$ cat src/rtl/lc_ram_arbiter.sv
// Round-robin arbiter giving two requesters one-at-a-time access to a single-port-style
// RAM with one-cycle read latency; each transaction ends with a one-cycle ack pulse.
module lc_ram_arbiter #(
    parameter int unsigned AW = 7,
    parameter int unsigned DW = 12
) (
    input  logic          clk,
    input  logic          reset,
    input  logic          a_req,
    input  logic          a_we,
    input  logic [AW-1:0] a_addr,
    input  logic [DW-1:0] a_wdata,
    output logic          a_ack,
    output logic [DW-1:0] a_rdata,
    input  logic          b_req,
    input  logic          b_we,
    input  logic [AW-1:0] b_addr,
    input  logic [DW-1:0] b_wdata,
    output logic          b_ack,
    output logic [DW-1:0] b_rdata,
    output logic [AW-1:0] ram_raddr,
    output logic [AW-1:0] ram_waddr,
    output logic [DW-1:0] ram_wdata,
    output logic          ram_wen,
    input  logic [DW-1:0] ram_rdata,
    output logic          busy
);

    typedef enum logic [1:0] {
        IDLE   = 2'd0,
        ACCESS = 2'd1,
        RWAIT  = 2'd2,
        DONE   = 2'd3
    } state_t;

    state_t state_r;
    state_t next_state_s;
    logic   start_s;
    logic   grant_b_s;
    logic   last_grant_r;   // 1 = B granted last
    logic   win_b_r;        // 1 = B owns the transaction in flight
    logic   we_r;

    // State register
    always_ff @(posedge clk) begin
        if (reset) begin
            state_r <= IDLE;
        end else begin
            state_r <= next_state_s;
        end
    end

    // Next-state and arbitration decision
    always_comb begin
        next_state_s = state_r;
        start_s      = 1'b0;
        grant_b_s    = 1'b0;
        case (state_r)
            IDLE: begin
                if (a_req || b_req) begin
                    start_s      = 1'b1;
                    // on a tie, B wins only if A was granted last
                    grant_b_s    = b_req && (!a_req || !last_grant_r);
                    next_state_s = ACCESS;
                end else begin
                    next_state_s = IDLE;
                end
            end
            ACCESS: begin
                if (we_r) begin
                    next_state_s = DONE;
                end else begin
                    next_state_s = RWAIT;
                end
            end
            RWAIT:   next_state_s = DONE;
            DONE:    next_state_s = IDLE;
            default: next_state_s = IDLE;
        endcase
    end

    // Transaction latch, RAM drive, read capture and ack generation
    always_ff @(posedge clk) begin
        if (reset) begin
            last_grant_r <= 1'b1;
            win_b_r      <= 1'b0;
            we_r         <= 1'b0;
            ram_raddr    <= {AW{1'b0}};
            ram_waddr    <= {AW{1'b0}};
            ram_wdata    <= {DW{1'b0}};
            ram_wen      <= 1'b0;
            a_ack        <= 1'b0;
            b_ack        <= 1'b0;
            a_rdata      <= {DW{1'b0}};
            b_rdata      <= {DW{1'b0}};
            busy         <= 1'b0;
        end else begin
            // RAM outputs are loaded on entry to ACCESS, so they line up with that cycle
            if (start_s) begin
                last_grant_r <= grant_b_s;
                win_b_r      <= grant_b_s;
                we_r         <= grant_b_s ? b_we : a_we;
                ram_raddr    <= grant_b_s ? b_addr : a_addr;
                ram_waddr    <= grant_b_s ? b_addr : a_addr;
                ram_wdata    <= grant_b_s ? b_wdata : a_wdata;
                ram_wen      <= grant_b_s ? b_we : a_we;
            end else begin
                ram_wen      <= 1'b0;
            end
            if (state_r == RWAIT) begin
                if (win_b_r) begin
                    b_rdata <= ram_rdata;
                end else begin
                    a_rdata <= ram_rdata;
                end
            end
            a_ack <= (next_state_s == DONE) && !win_b_r;
            b_ack <= (next_state_s == DONE) && win_b_r;
            busy  <= (next_state_s != IDLE);
        end
    end

endmodule

$ cat config.mk
export PLATFORM = ihp-sg13g2
export DESIGN_NAME = lc_ram_arbiter
export DESIGN_NICKNAME = d
export VERILOG_FILES = /design/src/rtl/lc_ram_arbiter.sv
export SDC_FILE = /design/constraint.sdc
export NUM_CORES = 1
export LEC_CHECK = 0
export ABC_AREA = 1
export BUFFER_PORTS_ARGS = -buffer_cell sg13g2_buf_2
export CAP_MARGIN = 20
export CORE_MARGIN = 20
export CORE_UTILIZATION = 45
export CTS_CLUSTER_SIZE = 5
export DETAILED_ROUTE_END_ITERATION = 10
export MAX_ROUTING_LAYER = Metal4
export PLACE_DENSITY = 0.84
export SYNTH_ARGS = -nofsm -noshare
export SYNTH_HDL_FRONTEND = slang
export SYNTH_SLANG_ARGS = --single-unit
$ cat constraint.sdc
create_clock -name clk -period 1 [get_ports clk]
set_input_delay 0.05 -clock clk [delete_from_list [all_inputs] [get_ports clk]]
set_output_delay 0.05 -clock clk [all_outputs]
set_load 0.02 [all_outputs]
# == Word-level counts from Yosys, hierarchy flattened ==
# Cells that the tools add are included.
# word_totals
ff_bits,52
input_bits,56
out_inout_bits,54
elab_cells,41
# op_classes
eq_ne,4
mux,10
bitwise_logic,2
n_reduce_logical,13
# op_table
op,count
2-to-1 mux 12 bit,1
case mux 2 bit (4 select lines),1
2-to-1 mux 1 bit,7
2-to-1 mux 7 bit,1
== test 2 bit (second input constant),3
AND reduction 2 bit,2
logical AND 1 bit,3
logical NOT 1 bit,3
== test 2 x 1 -> 1 bit (second input constant),1
logical NOT 2 bit,1
logical OR 1 bit,2
NOT 1 bit,2
nonzero test 2 bit,1
OR reduction 2 bit,1

# == Depth between registers and ports, before layout ==
# Gate-level depths: netlist (run 1).
# depth
depth_word,6
mapped_depth,7
mapped_depth_nobuf,6

# == Worst setup path before layout (run 1) ==
# No wires, ideal clock.
# synth_timing
path_kind,flip-flop to flip-flop
start,register state_r[0]
end,register ram_waddr[4]
setup_time_ns,0.117
arrival_time_ns,0.743
required_time_ns,0.883
setup_slack_ns,0.140
stages_incl_launch_ff,7
n_path_buf,1
period_less_slack_ns,0.860
cell_sequence,dfrbpq_1 nor2_2 o21ai_1 nor2_2 buf_8 nand3_1 nand2_1
# synth_via
elab_chain_cells,3
elab_cells_between_ends,4
classes_between,mux (3); reduce/logical (1)
# synth_lines
item,line,text
from (decl),36,state_t state_r;
from (signal assigned),49,state_r <= next_state_s;
logical NOT 2 bit (*),58,case (state_r)
2-to-1 mux 1 bit,58,
2-to-1 mux 7 bit,104,ram_waddr <= grant_b_s ? b_addr : a_addr;
to (signal assigned),89,ram_waddr <= {AW{1'b0}};
to (signal assigned),104,
to (decl),22,"output logic [AW-1:0] ram_waddr,"
# Mark *: on every way between the ends. The rest lies on a longest branch, timed or not.
# A chain may end at the register's enable or synchronous reset.

# == Final worst setup path (run 1) ==
# layout_timing
start,register state_r[1]
end,register ram_waddr[6]
# Same word-level chain as after synthesis.

==> reports/metrics.yaml, run 1 <==
status:
  status: "completed"
clocking:
  cts_tree: "done"
  h-tree-depth: 3
  cts_made_buffers: 9
  root_buffer: "buf_4"
  cts_buffer_depth: 2
  clk_latency_ns: 0.23
  clock-sinks: 52
  clkSlewWorstSetupHoldPaths_ns: 0.05
global_routing:
  antenna_found_initial: 0
  overflow: 0
  grt_pass1_wl_um: 17100
  grt_pass1_vias: 2561
  grt_max_degree: 9
  track_usage_pct: 10.9
placed_design:
  dp_cells: 486
  io_buffers: 109
  globalplace.congestion: 0.727
  hpwl_um: 9190
timing:
  setup_viol_count_final: 0
  fmax_mhz: 1010
  period_share_pct: 99.4
  hold_violations: 0
  slew_headroom_pct: 90.8
  period_needed_ns: 0.994
  worst_pin_slew_ns: 0.231
  slew_viol_final: 0
  fin_skew_ns: 0.00677
  rsz0062_at_grt: "yes"
  drv_fanout: 0
worst_hold_path:
  min_path_type: "primary input to flip-flop"
logic_synthesis:
  syn_inst: 314
  synth_top_cell_by_area: "dfrbpq_1"
  synthTopCellsByArea: "dfrbpq_1, nand2_1, inv_1"
  synth-seq-cells: 52
  syn_area_per_cell_um2: 14.5
  synth_area_um2: 4560
  yosys_warnings: 1
  synth_top_cell_area_share_pct: 55.8
  synth_cell_types: 16
  synth_seq_area_share_pct: 55.8
cells_and_area:
  fin_nets: 571
  final_common_cell: "buf_2"
  syn_to_final_growth_pct: 41.3
  regArea_um2: 2550
  antennaDiodeCount: 0
  fill_cells: 457
  drive_gt1_share_pct: 27.7
  layout_common_cells: "buf_2, inv_1, nand2_1"
  multiInputGateArea_um2: 1420
  fin_cells: 517
drt:
  first_pass_iters: 4
  vias: 2568
  ant_nets: 0
  first_iter_violations: 138
  wl_per_cell_um: 22.3
  drcViolationCount: 0
  wl_um: 11500
  vias_per_cell: 4.97
floorplan:
  coreArea_um2: 9480
  num_io_pins: 110
  die_x_um: 141
  start_util_pct: 48.1
  row_count: 25
  taps: 0
  die_y_um: 141
  dieArea_um2: 19800
pwr:
  p_total_w: 0.00672
  p_per_area_nw_per_um2: 1040
  leakage_nw: 232
  vdd_drop_max_v: 0.0257
worst_setup_path:
  cp_data_arrival_time_ns: 1.10
  start_kind: "flip-flop"
  crit_fanout: 5
  worstRegToRegCells: 7
  rrSetupSlack_ns: 0.006
  r2r_end: "ram_waddr[6]"
  worst_setup_path_end_kind: "flip-flop"
  startpoint: "state_r[1]"
  crit_path_end: "ram_waddr[6]"
  critical_path_required_ns: 1.11
  r2r-start: "state_r[1]"
  worstSetupPathType: "flip-flop to flip-flop"
flow_run:
  drv_cap: 0
sequential cells by signal (all words and copies together), names as in the netlist:
signal / count
b_ack: 1
a_ack: 1
ram_wen: 1
ram_waddr: 7
b_rdata: 12
last_grant_r: 1
state_r: 2
we_r: 1
a_rdata: 12
win_b_r: 1
ram_wdata: 12
busy: 1
power breakdown:
group | switching (W) | internal (W)
combinational | 0.00126 | 0.000901
sequential | 0.000205 | 0.00358
clock | 0.000432 | 0.000344
total | 0.00190 | 0.00482
cells by family after synthesis:
group	after synthesis	synth area share [%]
and+or+nand+nor	113	20.1
buffers and inverters	94	13.0
AOI/OAI and AO/OA	53	10.5
DFF	52	55.8
xor gates and xnor gates	1	0.318
other	1	0.159
repair_timing:
item                                   4_1_cts  5_1_grt
endpoints found under the hold margin        8        1
pin swaps                                    0        5
setup buffers                                1       10
hold buffers                                 6        1
resized for setup                            2       20
setup endpoints to repair                    6       37
cell type report:
class	count	share of cell area (%)
Clock inverter	4	0.338
Sequential cell	52	39.6
Multi-Input combinational cell	167	22.0
Timing Repair Buffer	163	24.3
Inverter	70	5.94
Tie cell	52	5.86
Clock buffer	9	2.03
Yosys cell counts:
library cell / count
a21oi_1: 27
and2_1: 1
buf_1: 18
buf_2: 4
buf_8: 2
dfrbpq_1: 52
inv_1: 70
nand2_1: 63
nand2b_1: 1
nand3_1: 42
nor2_1: 3
nor2_2: 2
nor3_2: 1
o21ai_1: 26
tiehi: 1
xnor2_1: 1
metrics by stage:
stage          utilization, %  worst slack, ns  hold WS, ns  area, um^2  setup TNS (ns)
6_report                 68.0          0.00554      0.00698        6440               0
5_1_grt                  68.0          -0.0679      0.00375        6440          -0.812
4_1_cts                  65.9          -0.0113      0.00200        6250         -0.0224
3_5_place_dp             63.2          -0.0153        0.207        5990         -0.0338
3_3_place_gp             63.2           0.0368        0.201        5990               0
2_1_floorplan               -            0.140        0.103        4930               0
routing by layer:
layer	track usage, %	wire [um]	share of wire (%)	up-vias
Metal3	10.4	4250	37	101
Metal2	21.5	6450	56	1112
Metal5	-	0	0	-
Metal1	-	-	-	1355
Metal4	0.858	822	7.1	0
worst min-delay path by stage:
stage                 startpoint    endpoint  slack [ns]  cells past startpoint
finish              ram_rdata[8]  b_rdata[8]       0.007                      3
global route        ram_rdata[8]  b_rdata[8]       0.004                      3
CTS                 ram_rdata[8]  b_rdata[8]       0.002                      3
global placement           reset     win_b_r        0.20                      2
floorplan                  reset        busy        0.10                      1
detailed placement         reset     win_b_r        0.21                      2
worst max-delay path, cell delays in order (launching register included):
cell,delay (ns)
dfrbpq_2,0.21
nor2_2,0.10
o21ai_1,0.15
nor2_2,0.10
buf_8,0.10
buf_8,0.07
nand3_1,0.10
nand2_1,0.05
No activity file was read; power rests on OpenSTA's default activity.
==> inputs of run 2 (changes only) <==
--- a/config.mk
+++ b/config.mk
@@ -8,12 +8,15 @@
 export ABC_AREA = 1
 export BUFFER_PORTS_ARGS = -buffer_cell sg13g2_buf_2
 export CAP_MARGIN = 20
+export CELL_PAD_IN_SITES_DETAIL_PLACEMENT = 1
+export CELL_PAD_IN_SITES_GLOBAL_PLACEMENT = 1
 export CORE_MARGIN = 20
-export CORE_UTILIZATION = 45
+export CORE_UTILIZATION = 37
 export CTS_CLUSTER_SIZE = 5
 export DETAILED_ROUTE_END_ITERATION = 10
 export MAX_ROUTING_LAYER = Metal4
-export PLACE_DENSITY = 0.84
+export PLACE_DENSITY = 0.9
+export SLEW_MARGIN = 10
 export SYNTH_ARGS = -nofsm -noshare
 export SYNTH_HDL_FRONTEND = slang
 export SYNTH_SLANG_ARGS = --single-unit
==> reports/metrics.yaml, run 2 (synthesis gave the netlist of run 1 again) <==
status:
  status: "completed"
floorplan:
  row_count: 28  # +12%
  die_x_um: 151  # +7.4%
  dieArea_um2: 22800  # +15%
  coreArea_um2: 11700  # +23%
  num_io_pins: 110  # unchanged
  die_y_um: 151  # +7.4%
  taps: 0  # unchanged
  start_util_pct: 39.0  # -9.1 points
drt:
  wl_per_cell_um: 24.4  # +9.4%
  drcViolationCount: 0  # unchanged
  vias_per_cell: 4.75  # -4.3%
  first_pass_iters: 4  # unchanged
  ant_nets: 0  # unchanged
  first_iter_violations: 122  # -12%
  wl_um: 12700  # +9.8%
  vias: 2466  # -4.0%
global_routing:
  grt_pass1_vias: 2656  # +3.7%
  grt_busiest_layer: "Metal2"
  grt_max_degree: 9  # unchanged
  antenna_found_initial: 0  # unchanged
  metal4_usage_pct: 0.144  # -0.71 points
  overflow: 0  # unchanged
  metal2_usage_pct: 20.8  # -0.71 points
  grt_pass1_wl_um: 18700  # +9.3%
  grtUsagemetal3_pct: 10.2  # -0.24 points
  track_usage_pct: 10.4  # -0.52 points
clocking:
  cts_made_buffers: 9  # unchanged
  root_buffer: "buf_4"
  clock-sinks: 52  # unchanged
  cts_tree: "done"
  cts_buffer_depth: 2  # unchanged
  h-tree-depth: 3  # unchanged
  clkSlewWorstSetupHoldPaths_ns: 0.05  # about the same
  clk_latency_ns: 0.23  # about the same
flow_run:
  drv_cap: 0  # unchanged
cells_and_area:
  final_common_cell: "buf_2"
  antennaDiodeCount: 0  # unchanged
  layout_common_cells: "buf_2, inv_1, nand2_1"
  fill_cells: 862  # +89%
  syn_to_final_growth_pct: 42.1
  fin_nets: 573  # +0.35%
  top_regs: "a_rdata: 12 flops, b_rdata: 12 flops, ram_wdata: 12 flops"
  drive_gt1_share_pct: 27.6  # -0.11 points
  postLayoutCellArea_um2: 6480  # +0.59%
placed_design:
  globalplace.congestion: 0.664  # -8.6%
  hpwl_um: 9740  # +5.9%
  dpl-instance-area_um2: 6010  # +0.39%
  io_buffers: 109  # unchanged
worst_setup_path:
  critical_path_required_ns: 1.11  # about the same
  crit_fanout: 7  # +2
  slowest_stage: "dfrbpq_2"
  start_kind: "flip-flop"
  crit_family: "buffers and inverters"
  cpPeakStageDelay_ns: 0.20  # about the same
  worstRegToRegCells: 7  # unchanged
  r2r_end: "b_rdata[9]"
  worst_setup_path_end_kind: "flip-flop"
  crit_top_cell: "buf_1"
  rrSetupSlack_ns: 0.02  # +0.02 ns
  worstSetupPathType: "flip-flop to flip-flop"
  critPathBufInv: 4  # +2
  cp_data_arrival_time_ns: 1.08  # -0.02 ns
  r2r-start: "state_r[1]"
  cp_cell_sequence: "buf_1 > inv_1 > nor3_2 > buf_8 > buf_1 > o21ai_1 > a21oi_1"
pwr:
  p_per_area_nw_per_um2: 1030  # -0.74%
  vdd_drop_max_v: 0.0107  # -58%
  leakage_nw: 306  # +32%
  p_total_w: 0.00671  # -0.16%
timing:
  worst_pin_slew_ns: 0.195  # -0.0367 ns
  drv_fanout: 0  # unchanged
  slew_viol_final: 0  # unchanged
  setup_viol_count_final: 0  # unchanged
  period_needed_ns: 0.977  # -0.0179 ns
  hold_violations: 0  # unchanged
  fin_skew_ns: 0.00442  # -0.00235 ns
  period_share_pct: 97.7  # -1.8 points
  slew_headroom_pct: 92.2  # +1.5 points
  fmax_mhz: 1020  # +1.8%
worst_hold_path:
  min_path_type: "primary input to flip-flop"
  min_from: "ram_rdata[8]"
  hold_path_depth: 3  # unchanged
  worstHoldEndpoint: "b_rdata[8]"
==> run 2: cell count changes in the layout (fill, tap and decap cells not counted), sizes merged <==
cell         previous run  this run
dlygate4sd3             7        12
buf                   165       162
==> run 2: final cells by class <==
cell class | count | area, um^2 | area share [%]
inverter | 70 | 381 | 5.88
multi-input combinational | 167 | 1410 | 21.8
timing repair buffer | 165 | 1610 | 24.8
clock inverter | 4 | 21.8 | 0.336
sequential | 52 | 2550 | 39.3
tie | 52 | 377 | 5.82
clock buffer | 9 | 131 | 2.02
==> run 2: worst max-delay path by stage <==
stage | from | end | slack, ns | cells after the start
floorplan | state_r[0] | ram_waddr[4] | 0.14 | 6
global placement | state_r[1] | ram_wdata[8] | 0.02 | 6
detailed placement | state_r[1] | ram_wdata[11] | -0.01 | 6
CTS | state_r[1] | ram_wdata[4] | 0.005 | 7
global route | state_r[1] | ram_waddr[0] | -0.01 | 8
finish | state_r[1] | b_rdata[9] | 0.02 | 7
==> run 2: timing repair <==
| item | CTS | global route |
|---|---|---|
| pin swaps | 0 | 6 |
| setup endpoints to repair | 14 | 33 |
| setup buffers | 0 | 11 |
| hold buffers | 12 | 0 |
| hold endpoints to repair | 14 | 0 |
| gates resized for setup | 3 | 8 |
==> run 2: worst min-delay path, stage by stage <==
cell and delay (ns):
buf_2 0.07, inv_1 0.04, a21oi_1 0.06
==> run 2: metal layers <==
layer | vias to the layer above | routed length [um]
Metal3 | 33 | 4870
Metal2 | 1075 | 7600
Metal1 | 1358 | -
Metal4 | 0 | 180
Metal5 | - | 0
==> run 2: report_power, final <==
group	switching, W	total [W]	internal [W]
Clock	0.000454	0.000799	0.000344
Sequential	0.000199	0.00378	0.00358
Combinational	0.00127	0.00213	0.000863
==> run 2: metrics by stage <==
| stage | utilization [%] | hold WS [ns] | setup TNS (ns) | setup WS [ns] | instances |
|---|---|---|---|---|---|
| after floorplan | - | 0.103 | 0 | 0.140 | 365 |
| after global placement | 51.4 | 0.205 | 0 | 0.0226 | 483 |
| after detailed placement | 51.4 | 0.211 | -0.0399 | -0.0117 | 483 |
| after CTS | 54.5 | 0.0137 | 0 | 0.00497 | 508 |
| after global routing | 55.5 | 0.0107 | -0.0558 | -0.0135 | 519 |
| final | 55.5 | 0.0205 | 0 | 0.0234 | 519 |
